$ cat src/rtl/pattern_detector.sv
// ---------------------------------------------------------------------------
// pattern_detector
//
// Mealy serial-bit pattern detector. Matches a runtime-loadable
// PATTERN_LEN-bit pattern (MSB received first) on a qualified serial stream.
// Overlapping or non-overlapping detection is selectable. A saturating
// counter records the number of matches.
//
// Ports:
//   clk_i          clock, all state updates on the rising edge
//   reset_i        synchronous active-high reset, overrides all other inputs
//   data_in_i      serial data bit
//   in_valid_i     data_in_i is accepted this cycle when high
//   cfg_load_i     load cfg_pattern_i / cfg_overlap_i and clear match history
//   cfg_pattern_i  new pattern, MSB first-received
//   cfg_overlap_i  1 = overlapping matches allowed, 0 = non-overlapping
//   count_clear_i  clear match_count_o (wins over a same-cycle match)
//   detected_o     same-cycle strobe: the accepted bit completes a match
//   armed_o        history is full, so the next matching bit will fire
//   match_count_o  saturating count of matches since reset or clear
// ---------------------------------------------------------------------------
module pattern_detector #(
    parameter int                     PATTERN_LEN     = 3,
    parameter logic [PATTERN_LEN-1:0] DEFAULT_PATTERN = 3'b101,
    parameter int                     COUNT_W         = 8
) (
    input  logic                   clk_i,
    input  logic                   reset_i,
    input  logic                   data_in_i,
    input  logic                   in_valid_i,
    input  logic                   cfg_load_i,
    input  logic [PATTERN_LEN-1:0] cfg_pattern_i,
    input  logic                   cfg_overlap_i,
    input  logic                   count_clear_i,
    output logic                   detected_o,
    output logic                   armed_o,
    output logic [COUNT_W-1:0]     match_count_o
);

    localparam int                FW       = $clog2(PATTERN_LEN);
    localparam logic [FW-1:0]     FILL_MAX = FW'(PATTERN_LEN - 1);
    localparam logic [COUNT_W-1:0] CNT_MAX = '1;

    logic [PATTERN_LEN-1:0] pattern_q, pattern_d;
    logic                   overlap_q, overlap_d;
    logic [PATTERN_LEN-2:0] hist_q, hist_d;
    logic [FW-1:0]          fill_q, fill_d;
    logic [COUNT_W-1:0]     match_count_q, match_count_d;

    // History plus the incoming bit; its upper bit is the oldest bit.
    logic [PATTERN_LEN-1:0] window;
    logic                   match;

    assign window = {hist_q, data_in_i};

    // A load cycle discards the incoming bit, so it can never complete a match.
    assign match = in_valid_i && !cfg_load_i && (fill_q == FILL_MAX)
                   && (window == pattern_q);

    always_comb begin
        pattern_d     = pattern_q;
        overlap_d     = overlap_q;
        hist_d        = hist_q;
        fill_d        = fill_q;
        match_count_d = match_count_q;

        if (cfg_load_i) begin
            pattern_d = cfg_pattern_i;
            overlap_d = cfg_overlap_i;
            hist_d    = '0;
            fill_d    = '0;
        end else if (in_valid_i) begin
            hist_d = window[PATTERN_LEN-2:0];
            if (match && !overlap_q) begin
                // Non-overlapping: matched bits must not seed the next match.
                hist_d = '0;
                fill_d = '0;
            end else if (fill_q != FILL_MAX) begin
                fill_d = fill_q + FW'(1);
            end
        end

        if (count_clear_i) begin
            match_count_d = '0;
        end else if (match && (match_count_q != CNT_MAX)) begin
            match_count_d = match_count_q + COUNT_W'(1);
        end
    end

    always_ff @(posedge clk_i) begin
        if (reset_i) begin
            pattern_q     <= DEFAULT_PATTERN;
            overlap_q     <= 1'b1;
            hist_q        <= '0;
            fill_q        <= '0;
            match_count_q <= '0;
        end else begin
            pattern_q     <= pattern_d;
            overlap_q     <= overlap_d;
            hist_q        <= hist_d;
            fill_q        <= fill_d;
            match_count_q <= match_count_d;
        end
    end

    // The strobe is held low during reset even if a match would otherwise show.
    assign detected_o    = match && !reset_i;
    assign armed_o       = (fill_q == FILL_MAX);
    assign match_count_o = match_count_q;

endmodule

$ cat config.mk
export PLATFORM = ihp-sg13g2
export DESIGN_NAME = pattern_detector
export DESIGN_NICKNAME = d
export VERILOG_FILES = /design/src/rtl/pattern_detector.sv
export SDC_FILE = /design/constraint.sdc
export NUM_CORES = 1
export LEC_CHECK = 0
export BUFFER_PORTS_ARGS = -buffer_cell sg13g2_buf_2
export CORE_MARGIN = 25
export CORE_UTILIZATION = 25
export CTS_CLUSTER_DIAMETER = 150
export CTS_CLUSTER_SIZE = 5
export DETAILED_ROUTE_END_ITERATION = 10
export PLACE_DENSITY = 0.48
export SLEW_MARGIN = 5
export SYNTH_ARGS = -nofsm -noshare
export SYNTH_HDL_FRONTEND = slang
export SYNTH_SLANG_ARGS = --single-unit
$ cat constraint.sdc
create_clock -name clk_i -period 2.06 [get_ports clk_i]
set_input_delay 0.618 -clock clk_i [delete_from_list [all_inputs] [get_ports clk_i]]
set_output_delay 0.618 -clock clk_i [all_outputs]
set_load 0.01 [all_outputs]
Word level (Yosys, flattened, before mapping). Cells that the tools add are included.

Add/sub/neg operators: 2. Mux-type cells: 3. Reduce and logical (&&, ||, !) cells: 13. Equal/unequal tests: 4.

Operators with widths (count): adder 8 x 1 -> 8 bit (second input constant) (1); != test 8 bit (second input constant) (1); logical AND 1 bit (6); 2-to-1 mux 2 bit (3); OR reduction 2 bit (2); == test 3 bit (1); logical NOT 1 bit (3); adder 2 x 1 -> 2 bit (second input constant) (1); == test 2 bit (second input constant) (1); != test 2 bit (second input constant) (1); AND reduction 2 bit (1); nonzero test 2 bit (1).

Output and inout port bits: 10. Register bits: 16. Bits of input ports: 10. Word-level logic and storage cells: 27.

Logic depth before layout (Yosys ltp). Gate-level depths: netlist of run 1.

Depth after elaboration: 7. Mapped depth: 5.

Worst setup path before layout of run 1. Ideal clock, no wire load.

Path type: input-to-output. Start point: in cfg_load_i. End point: out detected_o. Stages: 4. Arrival time: 1118 ps. Path buffers: 2. Setup slack: 324 ps. Data required time: 1442 ps. Cells stage by stage: buf_8 or4_1 buf_4 nor3_1.

Longest elaborated chain between the ends: 5.

Ends and longest elaborated chain: from (decl) (RTL line 31) `input logic cfg_load_i,`; logical NOT 1 bit (RTL line 57) `assign match = in_valid_i && !cfg_load_i && (fill_q == FILL_MAX)`; logical AND 1 bit (2 in series) (RTL line 57); logical AND 1 bit (RTL line 58) `&& (window == pattern_q);`; logical AND 1 bit (RTL line 107) `assign detected_o = match && !reset_i;`; to (decl) (RTL line 35) `output logic detected_o,`.

Every way passes these cells.

Worst setup path in the final report of run 1.
Start point: in in_valid_i. End point: out detected_o.

Longest elaborated chain between the ends: 4.

Ends and longest elaborated chain: from (decl) (RTL line 30) `input logic in_valid_i,`; logical AND 1 bit (2 in series) (RTL line 57); logical AND 1 bit (RTL line 58); logical AND 1 bit (RTL line 107).

Every way passes these cells.

==> metrics.csv, run 1 <==
metric,value,unit
CTS tree,done,
ANT nets after route,0,
RSZ-0062 raised after global routing,false,
Die Width,130.5,um
ratio of cells with drive above 1 in the final layout,18.80,%
clock latency on the worst-skew pair,0.18,ns
Total GRT Usage,2.654,%
Hold Path Origin,pattern_q[1],
"Area growth, synth to finish",19.48,%
most frequent cell after synthesis,dfrbpq_1,
PostCTS Resize Cnt,0,
initial core utilization,26.90,%
Commonest cells post-synth,"16 x dfrbpq_1, 7 x nor2_1",
WHS Path Cells,2,
DR WL/cell,22.63,um
DRC,0,
Yosys top cell area share,48.38,%
Max Freq,0.5425,GHz
Ys Warns,1,
clock power share,25.9,%
initial antenna violation count,0,
Rows,20,
post-CTS setup buffers,0,
GRT overflow,0,
worst setup margin,0.2168,ns
Synth Register Bits,16,
hold_ws,0.3119,ns
"top cells by area, synth","dfrbpq_1 48%, mux2_1 5.6%, a221oi_1 3.6%",
DR vias,721,
routed wire length,3010,um
switching power,0.00009198,W
Final period util,89.47,%
Root Buffer Master,buf_4,
Required @ worst endpoint,1.44,ns
Worst Reg-to-Reg Cells,5,
crit path max fanout,8,
Seq pwr share,68.8,%
Switching Fraction,14.90,%
IO Port Bufs,19,
H-tree levels,2,
WL Metal4,5,um
status,"complete, no violations",
Iter 0 DRT Violations,49,
"Net count, final",145,
"area leader, netlist",dfrbpq_1,
Netlist cell types,26,
io pins,20,
critical path type,in2out,
Routed Metal3 length,1346,um
first-pass GRT wire length,4946,um
Worst-path clk slew,0.04,ns
"Endpoint, Worst Hold",pattern_q[1],
Avg Vias per Cell,5.421,
Lkg Pwr,256.4,nW
placed wire-length estimate,2403,um
crit path max-delay cell type,or4_1,
die area,17030,um^2
critical path data arrival time,1.23,ns
# Taps,0,
Critical Path Sink Type,output pin,
Slew Limit Fails,0,
VDD IR-drop max,1383,uV
number of fill cells,426,
max_cap viols,0,
Metal2 WL,1658,um
max-fanout violation count,0,
GPL Wtd Cong,0.4605,
Clock Path Buffers,2,
CTS Hold Buffers Added,0,
Worst path most repeated cell,buf_2,
final total power,0.0006173,W
Reg2Reg Launch Point,hist_q[0],
die height,130.5,um
Pre-antenna DRT Iters,4,
crit-path max cell delay,0.19,ns
vias in the first global route,786,
Hold/Removal Path Class,reg2reg,
cell internal pwr,0.0005251,W
Worst R2R Setup Slack,0.90,ns
setup_tns,0,ns
crit start category,input port,
mean area per synthesized cell,16.88,um^2
n_diodes,0,
Main synth FF type,dfrbpq_1,
Rel. slew slack,88.10,%
TritonCTS buffer count,5,
actual slew at the worst max-slew pin,0.2985,ns
min Tclk post-route,1.843,ns
cell count after synthesis,96,
final count of hold timing violations,0,
combinational power share,5.3,%
FF-to-FF End,match_count_o[6],
pre-CTS WS,0.2023,ns
synthesized area,1620,um^2
clock skew,0.002226,ns
sequential area share after synthesis,48.38,%
Final setup viols,0,
clk sinks,16,
cell chain of the critical path,buf_2 -> nand2b_1 -> or4_1 -> nor3_1 -> buf_2,
CORE AREA,6024,um^2
largest net degree at the start of global routing,9,
PwrDens,318.9,nW/um^2
## cells in the final DEF, fill, tap and decap left out, types with 4 or more instances in the layout
master / n
nand2_1: 6
tiehi: 16
dfrbpq_1: 16
nor2_1: 7
nand3_1: 4
buf_2: 19
or2_1: 5
inv_1: 5
nor3_1: 6
a221oi_1: 4
o21ai_1: 6
buf_4: 5
mux2_1: 5
and2_1: 6
nand4_1: 4
## sequential cells by signal, summed over array words and instances (netlist names)
| signal | cells |
|---|---|
| match_count_o | 8 |
| pattern_q | 3 |
| fill_q | 2 |
| hist_q | 2 |
| overlap_q | 1 |
## through the flow
| step | area (um^2) | util (%) | cells |
|---|---|---|---|
| after CTS | 1936 | 32.14 | 133 |
| after floorplan | 1729 | - | 111 |
| after global placement | 1863 | 30.93 | 128 |
| final | 1936 | 32.14 | 133 |
| after global routing | 1936 | 32.14 | 133 |
| after detailed placement | 1863 | 30.93 | 128 |
## worst max-delay path by stage
stage | startpoint | end | slack, ns | cells after the start
2_1_floorplan | cfg_load_i | detected_o | 0.32 | 4
3_3_place_gp | in_valid_i | detected_o | 0.21 | 5
3_5_place_dp | in_valid_i | detected_o | 0.20 | 5
4_1_cts | in_valid_i | detected_o | 0.20 | 5
5_1_grt | in_valid_i | detected_o | 0.14 | 5
6_report | in_valid_i | detected_o | 0.22 | 5
## per-layer routing
| metal | vias up | share of wire, % | GRT usage [%] |
|---|---|---|---|
| Metal1 | 412 | - | - |
| Metal2 | 305 | 55 | 6.268 |
| Metal3 | 4 | 45 | 4.530 |
| Metal4 | 0 | 0.17 | 0 |
| Metal5 | - | 0 | 0 |
## power by group through the flow
stage	Combinational [W]	Sequential [W]	Clock, W
5_1_grt	0.0000368	0.000425	0.000184
4_1_cts	0.0000325	0.000425	0.000165
6_report	0.0000326	0.000425	0.000160
3_3_place_gp	0.0000321	0.000429	0
2_1_floorplan	0.0000232	0.000428	0
3_5_place_dp	0.0000324	0.000429	0
## final cells by class
type	count	area [um^2]	area share, %
timing repair buffer	20	179.6	9.278
sequential	16	783.8	40.49
tie	16	116.1	5.998
clock buffer	5	72.58	3.749
multi-input combinational	71	756.6	39.08
inverter	5	27.22	1.406
## logic make-up (layout without fill, tap and decap cells)
logic type | Yosys count | in the layout | share of synthesized area, %
buffers and inverters | 8 | 30 | 4.479
DFF | 16 | 16 | 48.38
other | 1 | 16 | 0.4479
AOI/OAI and AO/OA | 14 | 14 | 9.292
and+or+nand+nor | 49 | 49 | 29.12
muxes | 5 | 5 | 5.599
xor gates and xnor gates | 3 | 3 | 2.688
## worst max-delay path, delay by kind of cell
kind,cells,cell delay (ns)
buffers and inverters,2,0.21
and+or+nand+nor,3,0.40
Note: power is estimated with default switching activity, not from simulation.
==> inputs of run 2 (changes only) <==
CORE_UTILIZATION = 38   (was 25)
PLACE_DENSITY = 0.65   (was 0.48)
==> metrics.csv, run 2 (synthesized netlist as in run 1, its figures left out) <==
metric,value,unit,change
die area,13290,um^2,was 17030 um^2
crit path max-delay cell type,or4_1,,unchanged
Area after DPL,1863,um^2,unchanged
setup_tns,0,ns,unchanged
Iter 0 DRT Violations,39,,was 49
Hold/Removal Path Class,reg2reg,,unchanged
combinational power share,5.8,%,was 5.3%
crit path max fanout,8,,unchanged
Final Core Density,48.70,%,was 32.14%
ratio of cells with drive above 1 in the final layout,18.80,%,unchanged
IO Port Bufs,19,,unchanged
cell internal pwr,0.0004828,W,was 0.0005251 W
clk sinks,16,,unchanged
# Taps,0,,unchanged
Hold Path Origin,hist_q[1],,was pattern_q[1]
Worst R2R Setup Slack,0.87,ns,was 0.90 ns
CTS Hold Buffers Added,0,,unchanged
Max Freq,0.5303,GHz,was 0.5425 GHz
post-CTS setup buffers,0,,unchanged
io pins,20,,unchanged
min Tclk post-route,1.886,ns,was 1.843 ns
max-fanout violation count,0,,unchanged
clock skew,0.005067,ns,was 0.002226 ns
critical path data arrival time,1.27,ns,was 1.23 ns
final total power,0.0005691,W,was 0.0006173 W
final count of hold timing violations,0,,unchanged
DRC,0,,unchanged
die height,115.3,um,was 130.5 um
Lkg Pwr,129.5,nW,was 256.4 nW
GRT overflow,0,,unchanged
Pre-antenna DRT Iters,4,,unchanged
initial core utilization,41.34,%,was 26.90%
Die Width,115.3,um,was 130.5 um
Worst path most repeated cell,buf_2,,unchanged
Worst-path clk slew,0.05,ns,was 0.04 ns
Critical Path Sink Type,output pin,,unchanged
DR vias,773,,was 721
largest net degree at the start of global routing,9,,unchanged
vias in the first global route,783,,was 786
initial antenna violation count,0,,unchanged
switching power,0.00008617,W,was 0.00009198 W
GPL Wtd Cong,0.4928,,was 0.4605
crit-path max cell delay,0.19,ns,about the same
PostCTS Resize Cnt,0,,unchanged
Root Buffer Master,buf_2,,was buf_4
DR WL/cell,21.81,um,was 22.63 um
first-pass GRT wire length,4701,um,was 4946 um
VDD IR-drop max,1953,uV,was 1383 uV
Routed Metal3 length,1420,um,was 1346 um
WHS Path Cells,2,,unchanged
Slew Limit Fails,0,,unchanged
fin area,1909,um^2,was 1936 um^2
Switching Fraction,15.14,%,was 14.90%
WL Metal4,63,um,was 5 um
clock latency on the worst-skew pair,0.18,ns,about the same
CORE AREA,3919,um^2,was 6024 um^2
clock power share,19.8,%,was 25.9%
PwrDens,298.2,nW/um^2,was 318.9 nW/um^2
cell chain of the critical path,buf_2 -> nand2b_1 -> or4_1 -> nor3_1 -> buf_2,,unchanged
max_cap viols,0,,unchanged
Final setup viols,0,,unchanged
placed wire-length estimate,2300,um,was 2403 um
"Net count, final",145,,unchanged
actual slew at the worst max-slew pin,0.2832,ns,was 0.2985 ns
FF-to-FF End,match_count_o[6],,unchanged
critical path type,in2out,,unchanged
TritonCTS buffer count,5,,unchanged
crit start category,input port,,unchanged
Reg2Reg Launch Point,hist_q[0],,unchanged
n_diodes,0,,unchanged
Clock Path Buffers,2,,unchanged
most frequent cells in the layout,"24 x buf_2, 16 x dfrbpq_1, 16 x tiehi",,"was 19 x buf_2, 16 x dfrbpq_1, 16 x tiehi"
"Area growth, synth to finish",17.81,%,was 19.48%
Avg Vias per Cell,5.812,,was 5.421
ANT nets after route,0,,unchanged
Final period util,91.55,%,was 89.47%
H-tree levels,2,,unchanged
max reg flops,8,,unchanged
Worst Reg-to-Reg Cells,5,,unchanged
status,"complete, no violations",,unchanged
CTS tree,done,,unchanged
routed wire length,2901,um,was 3010 um
"Endpoint, Worst Hold",hist_q[1],,was pattern_q[1]
Rel. slew slack,88.70,%,was 88.10%
Total GRT Usage,3.218,%,was 2.654%
RSZ-0062 raised after global routing,false,,unchanged
Seq pwr share,74.4,%,was 68.8%
Rows,16,,was 20
Required @ worst endpoint,1.44,ns,about the same
Metal2 WL,1417,um,was 1658 um
"most common cell after layout, fill and taps aside",buf_2,,unchanged
-- run 2: through the flow --
| step | instances | setup slack, ns | hold WS, ns |
|---|---|---|---|
| final | 133 | 0.1741 | 0.3138 |
| after floorplan | 111 | 0.3240 | 0.2830 |
| after global routing | 133 | 0.1200 | 0.3408 |
| after global placement | 128 | 0.2205 | 0.3068 |
| after detailed placement | 128 | 0.1965 | 0.3039 |
| after CTS | 133 | 0.1935 | 0.3186 |
-- run 2: worst max-delay path by stage --
stage	start	end	slack, ns	cells past startpoint
floorplan	cfg_load_i	detected_o	0.32	4
global placement	in_valid_i	detected_o	0.22	5
detailed placement	in_valid_i	detected_o	0.20	5
CTS	in_valid_i	detected_o	0.19	5
global route	in_valid_i	detected_o	0.12	5
finish	in_valid_i	detected_o	0.17	5
-- run 2: power groups by stage --
stage	logic (W)	clock network (W)	registers (W)
floorplan	0.0000232	0	0.000428
global placement	0.0000315	0	0.000429
detailed placement	0.0000325	0	0.000429
CTS	0.0000327	0.000118	0.000423
global route	0.0000369	0.000131	0.000423
finish	0.0000330	0.000113	0.000423
-- run 2: routing by layer --
layer / part of all wire, % / global-route usage (%) / up-vias
Metal5: 0 / 0 / -
Metal4: 2.2 / 0 / 0
Metal3: 49 / 5.630 / 18
Metal2: 49 / 7.419 / 341
Metal1: - / - / 414
-- run 2: cell type report --
cell class | instances | area (um^2)
Clock buffer | 5 | 45.36
Fill cell | 241 | 2010
Inverter | 5 | 27.22
Multi-Input combinational cell | 71 | 756.6
Sequential cell | 16 | 783.8
Tie cell | 16 | 116.1
Timing Repair Buffer | 20 | 179.6
-- run 2: critical path: cells and delay by family --
family	cells	cell delay (ns)
and+or+nand+nor	3	0.44
buffers and inverters	2	0.21
==> inputs of run 3 (changes only) <==
RECOVER_POWER = 100   (was not set)
==> metrics.csv, run 3 (synthesized netlist as in run 1, its figures left out) <==
metric,value,unit,change
setup_tns,0,ns,unchanged
Critical Path Sink Type,output pin,,unchanged
"Area growth, synth to finish",15.90,%,was 17.81%
vias in the first global route,783,,unchanged
max reg flops,8,,unchanged
Die Width,115.3,um,unchanged
Required @ worst endpoint,1.44,ns,about the same
Total GRT Usage,3.218,%,unchanged
WHS Path Cells,2,,unchanged
die area,13290,um^2,unchanged
"Net count, final",145,,unchanged
top sig layer,Metal4,,unchanged
max-fanout violation count,0,,unchanged
crit path max-delay cell type,or4_1,,unchanged
cell chain of the critical path,buf_1 -> nand2b_1 -> or4_1 -> nor3_1 -> buf_2,,was buf_2 -> nand2b_1 -> or4_1 -> nor3_1 -> buf_2
Worst Reg-to-Reg Cells,4,,was 5
H-tree levels,2,,unchanged
clock latency on the worst-skew pair,0.18,ns,about the same
n_diodes,0,,unchanged
io pins,20,,unchanged
IO Port Bufs,19,,unchanged
crit path max fanout,8,,unchanged
Routed Metal3 length,1413,um,was 1420 um
Pre-antenna DRT Iters,4,,unchanged
ANT nets after route,0,,unchanged
crit-path max cell delay,0.19,ns,about the same
crit start category,input port,,unchanged
Final period util,93.24,%,was 91.55%
DR WL/cell,21.62,um,was 21.81 um
RSZ-0062 raised after global routing,false,,unchanged
PwrDens,302.8,nW/um^2,was 298.2 nW/um^2
Final setup viols,0,,unchanged
max_cap viols,0,,unchanged
PostCTS Resize Cnt,0,,unchanged
critical path data arrival time,1.30,ns,was 1.27 ns
final count of hold timing violations,0,,unchanged
CTS Hold Buffers Added,0,,unchanged
Lkg Pwr,130.4,nW,was 129.5 nW
first-pass GRT wire length,4701,um,unchanged
largest net degree at the start of global routing,9,,unchanged
initial antenna violation count,0,,unchanged
ratio of cells with drive above 1 in the final layout,9.774,%,was 18.80%
critical path type,in2out,,unchanged
number of fill cells,246,,was 241
Max Freq,0.5206,GHz,was 0.5303 GHz
DRC,0,,unchanged
initial core utilization,41.34,%,unchanged
routed wire length,2876,um,was 2901 um
most frequent cells in the layout,"16 x dfrbpq_1, 16 x tiehi, 13 x buf_2",,"was 24 x buf_2, 16 x dfrbpq_1, 16 x tiehi"
post-CTS setup buffers,0,,unchanged
placed wire-length estimate,2300,um,unchanged
Hold/Removal Path Class,reg2reg,,unchanged
DR vias,778,,was 773
WL Metal4,44,um,was 63 um
Metal2 WL,1419,um,was 1417 um
TritonCTS buffer count,5,,unchanged
Rel. slew slack,83.58,%,was 88.70%
Avg Vias per Cell,5.850,,was 5.812
actual slew at the worst max-slew pin,0.4117,ns,was 0.2832 ns
min Tclk post-route,1.921,ns,was 1.886 ns
clock skew,0.003859,ns,was 0.005067 ns
clk sinks,16,,unchanged
Iter 0 DRT Violations,53,,was 39
VDD IR-drop max,1871,uV,was 1953 uV
status,"complete, no violations",,unchanged
die height,115.3,um,unchanged
Final Core Density,47.92,%,was 48.70%
GRT overflow,0,,unchanged
Rows,16,,unchanged
Worst-path clk slew,0.05,ns,about the same
GPL Wtd Cong,0.4928,,unchanged
Slew Limit Fails,0,,unchanged
# Taps,0,,unchanged
Clock Path Buffers,2,,unchanged
CTS tree,done,,unchanged
CORE AREA,3919,um^2,unchanged
Root Buffer Master,buf_2,,unchanged
[run 3: area by class of cell]
class                   count  area (um^2)  share of cell area [%]
repair buffers             20        159.7                   8.502
flip-flops and latches     16        783.8                   41.74
multi-input cells          71        745.7                   39.71
tie cells                  16        116.1                   6.184
inverters                   5        27.22                   1.449
clock buffers               5        45.36                   2.415
[run 3: worst max-delay path, delay by kind of cell]
family	cells	cell delay, ns
buf+inv	2	0.25
simple gates	3	0.44
[run 3: path summary, 6_finish.rpt]
kind	start	to	slack, ns
min reg2reg	hist_q[1]	hist_q[1]	0.31
max	in_valid_i	detected_o	0.14
max reg2reg	hist_q[0]	match_count_o[5]	0.83
min	hist_q[1]	hist_q[1]	0.31
[run 3: routing by layer]
metal	GRT usage, %	vias up
Metal5	0	-
Metal4	0	0
Metal3	5.630	17
Metal2	7.419	348
Metal1	-	413
[run 3: through the flow]
| stage | setup slack (ns) | power (W) | cell area (um^2) | cells | hold WS, ns |
|---|---|---|---|---|---|
| 2_1_floorplan | 0.3240 | 0.0004512 | 1729 | 111 | 0.2830 |
| 3_3_place_gp | 0.2205 | 0.0004604 | 1863 | 128 | 0.3068 |
| 3_5_place_dp | 0.1965 | 0.0004615 | 1863 | 128 | 0.3039 |
| 4_1_cts | 0.1935 | 0.0005737 | 1909 | 133 | 0.3186 |
| 5_1_grt | 0.06799 | 0.0005905 | 1878 | 133 | 0.3417 |
| 6_report | 0.1392 | 0.0005685 | 1878 | 133 | 0.3145 |
[run 3: power by group]
| part | internal [W] | switching (W) | total, W |
|---|---|---|---|
| Combinational | 0.0000141 | 0.0000180 | 0.0000320 |
| Sequential | 0.000420 | 0.00000290 | 0.000423 |
| Clock | 0.0000479 | 0.0000653 | 0.000113 |
